File: config.mk
export PLATFORM = ihp-sg13g2
export DESIGN_NAME = keypad_scanner
export DESIGN_NICKNAME = d
export VERILOG_FILES = /design/src/rtl/keypad_scanner.sv
export SDC_FILE = /design/constraint.sdc
export NUM_CORES = 1
export LEC_CHECK = 0
export BUFFER_PORTS_ARGS = -buffer_cell sg13g2_buf_2
export CAP_MARGIN = 20
export CORE_ASPECT_RATIO = 0.9
export CORE_MARGIN = 30
export CORE_UTILIZATION = 35
export CTS_CLUSTER_SIZE = 5
export DETAILED_ROUTE_END_ITERATION = 8
export PLACE_DENSITY = 0.56
export SYNTH_ARGS = -nofsm -noshare
export SYNTH_HDL_FRONTEND = slang
export SYNTH_SLANG_ARGS = --single-unit
File: constraint.sdc
create_clock -name clk -period 1.2 [get_ports clk]
set_input_delay 0.24 -clock clk [delete_from_list [all_inputs] [get_ports clk]]
set_output_delay 0.24 -clock clk [all_outputs]
set_load 0.05 [all_outputs]
File: src/rtl/keypad_scanner.sv
// 4x4 matrix keypad scanner: strobes one column low at a time, debounces press and
// release on the latched row, and reports one key code per accepted press.
module keypad_scanner #(
  parameter int SCAN_DIV     = 1000,
  parameter int DEBOUNCE_CNT = 16
) (
  input  logic       clk,
  input  logic       reset,
  input  logic [3:0] row_n,
  output logic [3:0] col_n,
  output logic [3:0] key_code,
  output logic       key_valid,
  output logic       key_held
);

  localparam int DW = (SCAN_DIV > 1) ? $clog2(SCAN_DIV) : 1;
  localparam int CW = $clog2(DEBOUNCE_CNT + 2);
  localparam logic [DW-1:0] DWELL_LAST = DW'(SCAN_DIV - 1);
  localparam logic [CW-1:0] DEB_TARGET = CW'(DEBOUNCE_CNT);
  localparam logic [CW-1:0] DEB_ONE    = CW'(1);
  localparam logic [CW-1:0] DEB_ZERO   = CW'(0);

  typedef enum logic [1:0] {
    SCAN     = 2'd0,
    DEBOUNCE = 2'd1,
    PRESSED  = 2'd2,
    RELEASE  = 2'd3
  } state_t;

  state_t        state_r;
  logic [3:0]    row_meta_r;
  logic [3:0]    row_sync_r;
  logic [DW-1:0] dwell_r;
  logic [CW-1:0] deb_cnt_r;
  logic [1:0]    row_idx_r;
  logic [1:0]    col_idx_r;

  logic          tick_s;
  logic          any_low_s;
  logic          latched_low_s;
  logic [1:0]    row_sel_s;
  logic [CW-1:0] deb_next_s;

  // Two-flop synchronizer for the asynchronous row lines; idles at "no key".
  always_ff @(posedge clk) begin
    if (reset) begin
      row_meta_r <= 4'b1111;
      row_sync_r <= 4'b1111;
    end else begin
      row_meta_r <= row_n;
      row_sync_r <= row_meta_r;
    end
  end

  // Column dwell counter; the sample tick is its last count.
  always_ff @(posedge clk) begin
    if (reset || tick_s) begin
      dwell_r <= '0;
    end else begin
      dwell_r <= dwell_r + DW'(1);
    end
  end

  // Tick decode and lowest-index-low-row priority select.
  always_comb begin
    tick_s        = (dwell_r == DWELL_LAST);
    any_low_s     = (row_sync_r != 4'b1111);
    latched_low_s = ~row_sync_r[row_idx_r];
    deb_next_s    = deb_cnt_r + DEB_ONE;
    if (!row_sync_r[0]) begin
      row_sel_s = 2'd0;
    end else if (!row_sync_r[1]) begin
      row_sel_s = 2'd1;
    end else if (!row_sync_r[2]) begin
      row_sel_s = 2'd2;
    end else begin
      row_sel_s = 2'd3;
    end
  end

  // Scan/debounce FSM with registered strobes and key outputs; only acts on ticks.
  always_ff @(posedge clk) begin
    if (reset) begin
      state_r   <= SCAN;
      col_n     <= 4'b1110;
      col_idx_r <= 2'd0;
      row_idx_r <= 2'd0;
      deb_cnt_r <= DEB_ZERO;
      key_code  <= 4'h0;
      key_valid <= 1'b0;
      key_held  <= 1'b0;
    end else begin
      key_valid <= 1'b0;
      if (tick_s) begin
        case (state_r)
          SCAN: begin
            if (any_low_s) begin
              row_idx_r <= row_sel_s;
              deb_cnt_r <= DEB_ONE;
              if (DEBOUNCE_CNT == 1) begin
                state_r   <= PRESSED;
                key_code  <= {row_sel_s, col_idx_r};
                key_valid <= 1'b1;
                key_held  <= 1'b1;
              end else begin
                state_r <= DEBOUNCE;
              end
            end else begin
              col_n     <= {col_n[2:0], col_n[3]};
              col_idx_r <= col_idx_r + 2'd1;
            end
          end
          DEBOUNCE: begin
            if (latched_low_s) begin
              deb_cnt_r <= deb_next_s;
              if (deb_next_s >= DEB_TARGET) begin
                state_r   <= PRESSED;
                key_code  <= {row_idx_r, col_idx_r};
                key_valid <= 1'b1;
                key_held  <= 1'b1;
              end
            end else begin
              state_r   <= SCAN;
              deb_cnt_r <= DEB_ZERO;
              col_n     <= {col_n[2:0], col_n[3]};
              col_idx_r <= col_idx_r + 2'd1;
            end
          end
          PRESSED: begin
            if (!latched_low_s) begin
              deb_cnt_r <= DEB_ONE;
              state_r   <= RELEASE;
            end
          end
          RELEASE: begin
            if (!latched_low_s) begin
              deb_cnt_r <= deb_next_s;
              // A single stray low sample sends us back without a new press event.
              if (deb_next_s >= DEB_TARGET) begin
                state_r   <= SCAN;
                deb_cnt_r <= DEB_ZERO;
                key_held  <= 1'b0;
                col_n     <= {col_n[2:0], col_n[3]};
                col_idx_r <= col_idx_r + 2'd1;
              end
            end else begin
              state_r   <= PRESSED;
              deb_cnt_r <= DEB_ZERO;
            end
          end
          default: begin
            state_r <= SCAN;
          end
        endcase
      end
    end
  end

endmodule

==> results of run 1 <==
## worst max-delay path: cells and delay by family (launching register included)
kind / cells / cell delay (ns)
compound gates: 2 / 0.25
buf+inv: 1 / 0.11
flops: 1 / 0.22
mux: 1 / 0.24
simple gates: 2 / 0.22
## sequential cells by signal, indices dropped and copies added, names as in the netlist
| signal | cells |
|---|---|
| deb_cnt_r | 5 |
| col_n | 4 |
| key_held | 1 |
| key_valid | 1 |
| col_idx_r | 2 |
| state_r | 2 |
| dwell_r | 10 |
| row_idx_r | 2 |
| row_meta_r | 4 |
| row_sync_r | 4 |
| key_code | 4 |
## cell families after synthesis
logic type	Yosys count	share of synthesized area
and+or+nand+nor	95	0.248
muxes	6	0.0368
xor gates and xnor gates	11	0.0456
AOI/OAI and AO/OA	28	0.0752
other	1	0.00207
buffers and inverters	17	0.0461
DFF	39	0.546
## metal layers
| layer | vias to the layer above | share of wire | GRT usage |
|---|---|---|---|
| Metal3 | 14 | 0.43 | 0.0544 |
| Metal2 | 648 | 0.56 | 0.0768 |
| Metal4 | 0 | 0.0096 | 0 |
| Metal1 | 860 | - | - |
| Metal5 | - | 0 | 0 |
## Yosys cell counts, drive strengths merged
cell type | n | share of area
a21o | 1 | 0.0036
a21oi | 17 | 0.044
a221oi | 1 | 0.0041
and2 | 9 | 0.023
and3 | 4 | 0.015
and4 | 4 | 0.017
buf | 10 | 0.035
dfrbpq | 39 | 0.55
inv | 7 | 0.011
mux2 | 5 | 0.026
mux4 | 1 | 0.011
nand2 | 15 | 0.031
nand2b | 2 | 0.0052
nand3 | 14 | 0.036
nand4 | 9 | 0.028
nor2 | 17 | 0.036
nor2b | 2 | 0.0052
nor3 | 5 | 0.013
nor4 | 2 | 0.0062
o21ai | 9 | 0.023
or2 | 11 | 0.029
or3 | 1 | 0.0036
tiehi | 1 | 0.0021
xnor2 | 5 | 0.021
xor2 | 6 | 0.025
## final cells by class
class,count,area [um2]
Tie cell,39,283
Inverter,7,38.1
Multi-Input combinational cell,140,1480
Timing Repair Buffer,56,492
Clock inverter,1,5.44
Clock buffer,9,131
Sequential cell,39,1910
Fill cell,626,5590
## repair_timing
item                                    4_1_cts  5_1_grt
endpoints found under the setup margin        3       19
pin swaps                                     1       10
hold buffers                                  0        0
setup buffers                                 0        9
resized for setup                             1       15
## path summary, 6_finish.rpt
| kind | startpoint | endpoint | slack [ns] | depth (start not counted) |
|---|---|---|---|---|
| worst max-delay path | row_sync_r[0] | col_n[3] | 0.04 | 6 |
| worst min-delay path | row_n[2] | row_meta_r[2] | 0.18 | 2 |
| worst max register to register | row_sync_r[0] | col_n[3] | 0.04 | 6 |
| worst min register to register | row_meta_r[2] | row_sync_r[2] | 0.28 | 1 |
## power by group through the flow
| stage | sequential [W] | combinational [W] | clock [W] |
|---|---|---|---|
| after floorplan | 0.00177 | 0.0000523 | 0 |
| after global placement | 0.00177 | 0.0000835 | 0 |
| after detailed placement | 0.00177 | 0.0000833 | 0 |
| after CTS | 0.00175 | 0.0000837 | 0.000590 |
| after global routing | 0.00175 | 0.000105 | 0.000638 |
| final | 0.00175 | 0.0000919 | 0.000568 |
## stage by stage
| stage | hold slack (ns) | instances | worst slack (ns) | setup TNS (ns) |
|---|---|---|---|---|
| 2_1_floorplan | 0.266 | 235 | 0.0146 | 0 |
| 3_3_place_gp | 0.268 | 272 | 0.0105 | 0 |
| 3_5_place_dp | 0.271 | 272 | -0.0148 | -0.0268 |
| 4_1_cts | 0.161 | 282 | 0.000658 | 0 |
| 5_1_grt | 0.144 | 291 | -0.0453 | -0.189 |
| 6_report | 0.177 | 291 | 0.0381 | 0 |
==> impl_metrics.csv, run 1 <==
group,metric,value,unit
power_and_ir_drop,irDropWorstVdd,3520,uV
finish,fin_area,4340,um2
clock_network,htree_num_levels,3,
synth,synth_seq_area_share,0.546,
floorplanning,taps,0,
power_and_ir_drop,p_int,0.00205,W
detailed_routing,wl_per_cell,20.3,um
power_and_ir_drop,p_per_area,555,nW/um2
setup_path,cpPeakStageDelay,0.24,ns
synth,ys_ff_latch,39,
grt,grt_start_max_net_pins,9,
timing,drv_fanout,0,
setup_path,cp_max_fo,7,
timing,slew_viol_final,0,
power_and_ir_drop,clkPwrFrac,0.236,
detailed_routing,via_count,1522,
synth,avgSynthCellArea,17.8,um2
floorplanning,initial_core_util,0.352,
finish,drive_above_1_share,0.155,
outcome,status,"complete, no violations",
power_and_ir_drop,seqPwrFrac,0.726,
grt,grt_usage,0.0322,
synth,syn_area,3500,um2
timing,fin_crit_sh,0.968,
power_and_ir_drop,total_power,0.00241,W
detailed_routing,routed-wl-metal3,2570,um
synth,synth_warnings,1,
power_and_ir_drop,p_comb_frac,0.038,
detailed_routing,postRouteAntennaNets,0,
floorplanning,rows,25,
timing,fin_crit,1.16,ns
synth,ys_types,30,
finish,final_common_cell,"tiehi",
clock_network,clock_latency,0.23,ns
detailed_routing,detail_route.first_pass.iterations,4,
finish,diodes,0,
grt,grt_first_pass_wirelength,8990,um
clock_network,clock-sinks,39,
floorplanning,fp.dieH,155,um
setup_path,worst_setup_path_end_kind,"flip-flop",
placement,portBuffers,15,
detailed_routing,drt-metal2-wl,3280,um
finish,syn_to_final_growth,24.0,%
placement,place_area,4050,um2
setup_path,cp_cell_sequence,"mux4_1 -> buf_8 -> and2_1 -> a21oi_2 -> o21ai_1 -> nand3_1",
placement,dpl.hpwl,4360,um
floorplanning,dieArea,25600,um2
setup_path,worstPathArrival,1.26,ns
setup_path,critPathRequiredTime,1.30,ns
placement,gp_congestion,0.481,
timing,fin_skew,0.00708,ns
setup_path,critPathLaunchType,"flip-flop",
floorplanning,die_w,165,um
detailed_routing,drc,0,
clock_network,cts_root_buf,"buf_4",
grt,grt_overflow,0,
clock_network,cts_buffers,9,
hold_path,hold_class,"primary input to flip-flop",
floorplanning,ios,16,
setup_path,setup.worst_path.class,"flip-flop to flip-flop",
timing,final-hold-violation-count,0,
timing,max-slew-margin-rel,0.916,
clock_network,tritoncts,"built",
finish,layout_common_cells,"39 x tiehi, 38 x dfrbpq_1, 34 x buf_1",
finish,utilization,0.437,
detailed_routing,viasPerCell,5.23,
power_and_ir_drop,leakage,363,nW
detailed_routing,wl,5910,um
grt,grt_pass1_vias,1545,
synth,postSynthCellCount,197,
setup_path,slowest_stage,"mux4_1",
flow_run,cap_violations,0,
grt,antenna_found_initial,0,
power_and_ir_drop,p_sw,0.000357,W
timing,worst_slew_pin_slew,0.211,ns
finish,finalNetCount,298,
clock_network,clk_pin_slew,0.04,ns
power_and_ir_drop,switching_share,0.148,
floorplanning,core,9930,um2
timing,rsz0062_at_grt,"yes",
timing,maxClockFrequency,861,MHz
timing,setup_viol,0,
detailed_routing,wl_metal4,57,um
clock_network,cts_buffer_depth,2,
detailed_routing,drtIter0Drc,53,
Note: power is estimated with default switching activity, not from simulation.
==> run 2: changes to the inputs <==
--- a/config.mk
+++ b/config.mk
@@ -5,6 +5,7 @@
 export SDC_FILE = /design/constraint.sdc
 export NUM_CORES = 1
 export LEC_CHECK = 0
+export ABC_AREA = 1
 export BUFFER_PORTS_ARGS = -buffer_cell sg13g2_buf_2
 export CAP_MARGIN = 20
 export CORE_ASPECT_RATIO = 0.9
@@ -12,6 +13,7 @@
 export CORE_UTILIZATION = 35
 export CTS_CLUSTER_SIZE = 5
 export DETAILED_ROUTE_END_ITERATION = 8
+export HOLD_SLACK_MARGIN = 0.15
 export PLACE_DENSITY = 0.56
 export SYNTH_ARGS = -nofsm -noshare
 export SYNTH_HDL_FRONTEND = slang
==> run 2 against run 1 <==
- maximum frequency is 4.7% higher
- clock power is 1% lower
- routed wire length is 4.4% lower
- global-route usage hardly changed
- highest routed layer unchanged
==> impl_metrics.csv, run 2 <==
group,metric,value,unit
outcome,status,"complete, no violations",
clock_network,htree_num_levels,3,
finish,finalNetCount,323,
synth,ys_types,21,
finish,syn_to_final_growth,24.3,%
synth,yosys.area.top_type,"dfrbpq_1",
finish,diodes,0,
finish,top_register,"dwell_r",
setup_path,worstPathArrival,1.21,ns
setup_path,cp_max_fo,7,
timing,setup_tns,0,ns
detailed_routing,wl_metal4,96,um
grt,grt_usage,0.0323,
placement,portBuffers,15,
clock_network,clock-sinks,39,
synth,avgSynthCellArea,15.0,um2
clock_network,cts_root_buf,"buf_4",
setup_path,critPathRequiredTime,1.30,ns
detailed_routing,wl_per_cell,17.9,um
power_and_ir_drop,seqPwrFrac,0.734,
timing,slew_viol_final,0,
power_and_ir_drop,p_sw,0.000331,W
synth,synth_top_area_share,0.560,
grt,grt_start_max_net_pins,9,
power_and_ir_drop,leakage,334,nW
setup_path,setup.worst_path.class,"flip-flop to flip-flop",
floorplanning,taps,0,
detailed_routing,routed-wl-metal3,2500,um
hold_path,hold_class,"primary input to flip-flop",
power_and_ir_drop,switching_share,0.140,
setup_path,worst_setup_path_end_kind,"flip-flop",
timing,fin_skew,0.00403,ns
timing,fin_crit,1.11,ns
synth,ys_ff_latch,39,
floorplanning,fp.dieH,154,um
power_and_ir_drop,p_per_area,560,nW/um2
timing,setup_viol,0,
synth,synth-main-ff-cell,"dfrbpq_1",
finish,largest_register_ffs,10,
setup_path,critPathLaunchType,"flip-flop",
synth,synth_warnings,1,
clock_network,clk_pin_slew,0.04,ns
floorplanning,initial_core_util,0.363,
floorplanning,core,9410,um2
timing,worst_slew_pin_slew,0.218,ns
synth,postSynthCellCount,228,
detailed_routing,drc,0,
detailed_routing,postRouteAntennaNets,0,
finish,final_common_cell,"nand2_1",
grt,grt_first_pass_wirelength,9050,um
timing,maxClockFrequency,901,MHz
clock_network,cts_buffers,9,
clock_network,tritoncts,"built",
detailed_routing,drt-metal2-wl,3060,um
synth,synth_seq_area_share,0.560,
power_and_ir_drop,p_int,0.00204,W
power_and_ir_drop,p_comb_frac,0.030,
placement,dpl.hpwl,4260,um
placement,gp_congestion,0.481,
clock_network,cts_buffer_depth,2,
finish,layout_common_cells,"40 x nand2_1, 39 x tiehi, 35 x dfrbpq_1",
power_and_ir_drop,total_power,0.00237,W
floorplanning,dieArea,25200,um2
synth,syn_area,3410,um2
synth,netlist_top_cells_area,"dfrbpq_1 56%, nand2_1 9.6%, nor2_1 7.0%",
timing,fin_crit_sh,0.925,
flow_run,cap_violations,0,
synth,synth.most_common_cell,"nand2_1",
timing,drv_fanout,0,
clock_network,clock_latency,0.22,ns
detailed_routing,wl,5650,um
timing,max-slew-margin-rel,0.913,
floorplanning,ios,16,
grt,antenna_found_initial,0,
floorplanning,rows,24,
floorplanning,die_w,164,um
detailed_routing,drtIter0Drc,66,
detailed_routing,via_count,1558,
finish,drive_above_1_share,0.161,
grt,grt_overflow,0,
detailed_routing,detail_route.first_pass.iterations,4,
synth,synth_commonest_cells,"45 x nand2_1, 39 x dfrbpq_1, 33 x nor2_1",
timing,final-hold-violation-count,0,
power_and_ir_drop,irDropWorstVdd,6720,uV
grt,grt_pass1_vias,1610,
finish,reg_top3,"dwell_r (10), deb_cnt_r (5)",
power_and_ir_drop,clkPwrFrac,0.236,
detailed_routing,viasPerCell,4.93,
-- run 2: changes by cell type in the layout (fill, tap and decap cells not counted), sizes merged, moves of 8 or more --
cell	delta
nand4	-8
nor2	+16
nand2	+31
nand2b	+8
and2	-9
nor3	+13
or2	-11
inv	+22
buf	-14
-- run 2: cell families (layout without fill, tap and decap cells) --
kind of cell,after synthesis,count (layout),share of synthesized area
AO/OA/AOI/OAI,18,18,0.0495
XOR/XNOR,3,3,0.0128
buffers and inverters,33,83,0.0559
flip-flops,39,39,0.560
other,1,39,0.00213
AND/OR/NAND/NOR,134,134,0.320
-- run 2: worst paths after layout --
path / startpoint / end / depth (start not counted) / slack [ns]
worst max-delay path: dwell_r[0] / deb_cnt_r[1] / 8 / 0.09
worst min-delay path: row_n[2] / row_meta_r[2] / 2 / 0.18
worst max register to register: dwell_r[0] / deb_cnt_r[1] / 8 / 0.09
worst min register to register: row_meta_r[0] / row_sync_r[0] / 1 / 0.27
-- run 2: area by class of cell --
| class | instances | area [um2] |
|---|---|---|
| Sequential cell | 39 | 1920 |
| Inverter | 29 | 161 |
| Multi-Input combinational cell | 155 | 1350 |
| Tie cell | 39 | 283 |
| Clock buffer | 9 | 131 |
| Timing Repair Buffer | 44 | 388 |
| Clock inverter | 1 | 5.44 |
| Fill cell | 597 | 5170 |
-- run 2: power groups by stage --
stage / logic (W) / clock network, W / registers (W)
floorplan: 0.0000446 / 0 / 0.00176
global placement: 0.0000604 / 0 / 0.00176
detailed placement: 0.0000612 / 0 / 0.00176
CTS: 0.0000614 / 0.000591 / 0.00174
global route: 0.0000805 / 0.000631 / 0.00174
finish: 0.0000707 / 0.000560 / 0.00174
-- run 2: timing repair --
item | CTS | global route
endpoints found under the hold margin | 0 | 2
endpoints found under the setup margin | 0 | 19
setup buffers | 0 | 9
resized for setup | 0 | 15
hold buffers | 0 | 2
-- run 2: per-stage QoR --
stage          cell area (um2)  instances  utilization  hold slack, ns  setup slack, ns
2_1_floorplan             3690        266            -           0.253            0.106
3_3_place_gp              3950        296        0.420           0.255           0.0463
3_5_place_dp              3950        296        0.420           0.257           0.0455
4_1_cts                   4090        306        0.435           0.160           0.0263
5_1_grt                   4240        316        0.451           0.150         -0.00776
6_report                  4240        316        0.451           0.177           0.0901
-- run 2: per-layer routing --
metal   global-route usage  up-vias  part of all wire
Metal5                   0        -                 0
Metal4                   0        0             0.017
Metal3              0.0550       18              0.44
Metal2              0.0762      643              0.54
Metal1                   -      897                 -
-- run 2: worst max-delay path, cell delays in order (launching register included) --
cell	delay [ns]
dfrbpq_2	0.20
nand2_2	0.06
nor2b_2	0.09
nand4_1	0.11
buf_4	0.12
a21oi_2	0.14
buf_2	0.14
o21ai_1	0.06
a21oi_1	0.07
==> run 3: changes to the inputs <==
--- a/config.mk
+++ b/config.mk
@@ -8,7 +8,7 @@
 export ABC_AREA = 1
 export BUFFER_PORTS_ARGS = -buffer_cell sg13g2_buf_2
 export CAP_MARGIN = 20
-export CORE_ASPECT_RATIO = 0.9
+export CORE_ASPECT_RATIO = 0.75
 export CORE_MARGIN = 30
 export CORE_UTILIZATION = 35
 export CTS_CLUSTER_SIZE = 5
@@ -18,3 +18,4 @@
 export SYNTH_ARGS = -nofsm -noshare
 export SYNTH_HDL_FRONTEND = slang
 export SYNTH_SLANG_ARGS = --single-unit
+export TNS_END_PERCENT = 30
==> run 3 against run 2 <==
- sequential share of layout area fell by 1.4 points
- cell area rose by 3.3%
- clock-buffer cell count did not move
- critical endpoint is now deb_cnt_r[2]
- non-clock buffer count rose by 4
==> impl_metrics.csv, run 3 (same netlist as run 2, synthesis figures left out) <==
group,metric,value,unit
placement,pre_cts_ws,0.00542,ns
outcome,status,"complete, no violations",
placement,dpl.hpwl,4170,um
finish,finalNetCount,327,
floorplanning,initial_core_util,0.362,
timing,holdWs,0.169,ns
finish,syn_to_final_growth,28.4,%
finish,fillCellCount,586,
clock_network,tritoncts,"built",
detailed_routing,wl_per_cell,17.5,um
setup_path,cp_max_fo,4,
power_and_ir_drop,p_per_area,543,nW/um2
setup_path,setup.worst_path.class,"flip-flop to flip-flop",
timing,maxClockFrequency,876,MHz
timing,fin_skew,0.00357,ns
placement,gp_congestion,0.488,
placement,place_area,3980,um2
detailed_routing,wl,5600,um
detailed_routing,viasPerCell,4.84,
timing,max-slew-margin-rel,0.910,
finish,drive_above_1_share,0.203,
clock_network,cts_root_buf,"buf_4",
clock_network,clock-sinks,39,
clock_network,cts_buffers,9,
detailed_routing,postRouteAntennaNets,0,
power_and_ir_drop,irDropWorstVdd,5280,uV
detailed_routing,drc,0,
finish,diodes,0,
clock_network,htree_num_levels,3,
timing,worst_slew_pin_slew,0.226,ns
clock_network,cts_buffer_depth,2,
floorplanning,ios,16,
finish,final_common_cell,"tiehi",
setup_path,r2r-start,"deb_cnt_r[1]",
finish,top_register,"dwell_r",
timing,finalWorstSetupSlack,0.0580,ns
clock_network,clock_latency,0.23,ns
timing,drv_fanout,0,
timing,setup_viol,0,
hold_path,hold_class,"primary input to flip-flop",
grt,grt_start_max_net_pins,9,
setup_path,critPathLaunchType,"flip-flop",
detailed_routing,drtIter0Drc,57,
finish,layout_common_cells,"39 x tiehi, 34 x nand2_1, 34 x dfrbpq_1",
timing,slew_viol_final,0,
grt,grt_first_pass_wirelength,8740,um
flow_run,cap_violations,0,
timing,fin_crit_sh,0.952,
grt,grt_usage,0.0308,
floorplanning,taps,0,
power_and_ir_drop,leakage,330,nW
setup_path,setup.worst_path.start,"deb_cnt_r[1]",
setup_path,worstPathArrival,1.25,ns
clock_network,clk_pin_slew,0.04,ns
setup_path,worst_setup_path_end_kind,"flip-flop",
floorplanning,dieArea,25300,um2
floorplanning,core,9420,um2
hold_path,min_from,"reset",
setup_path,critPathRequiredTime,1.30,ns
finish,fin_area,4380,um2
grt,antenna_found_initial,0,
floorplanning,die_w,174,um
detailed_routing,detail_route.first_pass.iterations,4,
finish,reg_top3,"dwell_r (10), deb_cnt_r (5)",
detailed_routing,via_count,1549,
timing,final-hold-violation-count,0,
finish,largest_register_ffs,10,
floorplanning,fp.dieH,145,um
floorplanning,rows,22,
grt,grt_pass1_vias,1544,
timing,fin_crit,1.14,ns
placement,portBuffers,15,
timing,rsz0062_at_grt,"yes",
grt,grt_overflow,0,
==> run 3: changes by cell type in the layout (fill, tap and decap cells not counted), moves of 2 or more <==
| cell | change |
|---|---|
| inv_1 | -2 |
| nand2_2 | +6 |
| inv_4 | +3 |
| nor2_2 | +3 |
| nor2_1 | -3 |
| dlygate4sd3_1 | +2 |
| buf_8 | +2 |
| nand2_1 | -6 |
| buf_1 | +2 |
==> run 3: cell type report <==
class	count	area, um2	share of cell area
Sequential cell	39	1920	0.438
Multi-Input combinational cell	155	1400	0.321
Timing Repair Buffer	48	459	0.105
Tie cell	39	283	0.0646
Inverter	29	176	0.0402
Clock buffer	9	131	0.0298
Clock inverter	1	5.44	0.00124
==> run 3: routing by layer <==
layer   vias to the layer above  global-route usage  routed length, um
Metal5                        -                   0                  0
Metal4                        0                   0                 68
Metal1                      903                   -                  -
Metal3                       20              0.0552               2560
Metal2                      626              0.0694               2970
==> run 3: report_power, final <==
| part | internal [W] | switching [W] | total [W] |
|---|---|---|---|
| combinational | 0.0000281 | 0.0000419 | 0.0000700 |
| sequential | 0.00174 | 0.00000538 | 0.00174 |
| clock | 0.000277 | 0.000288 | 0.000566 |
==> run 3: critical path, cell delays in order (launching register included) <==
cell and delay, ns:
dfrbpq_1 0.20, nand2_1 0.08, nor2b_2 0.10, buf_1 0.09
nand3_1 0.08, nand2_2 0.07, buf_1 0.08, nand3_1 0.09
nand2_2 0.07, nand3_1 0.08, a21oi_1 0.07
==> run 3: final timing paths <==
kind / cells past startpoint / end / slack (ns)
hold / removal: 2 / deb_cnt_r[2] / 0.17
setup reg to reg: 10 / deb_cnt_r[2] / 0.06
hold reg to reg: 1 / dwell_r[0] / 0.27
setup / recovery: 10 / deb_cnt_r[2] / 0.06
==> run 3: stage by stage <==
stage | TNS, ns | utilization | total power, W | cells
finish | 0 | 0.465 | 0.00238 | 320
global route | -0.520 | 0.465 | 0.00247 | 320
CTS | 0 | 0.438 | 0.00239 | 311
detailed placement | 0 | 0.423 | 0.00182 | 300
global placement | -0.0186 | 0.423 | 0.00182 | 300
floorplan | 0 | - | 0.00180 | 266
==> run 3: what timing repair did <==
action	in CTS	in global routing
hold buffers	0	4
resized for setup	0	36
pin swaps	0	9
endpoints found under the setup margin	5	20
setup buffers	1	5
hold endpoints to repair	0	4
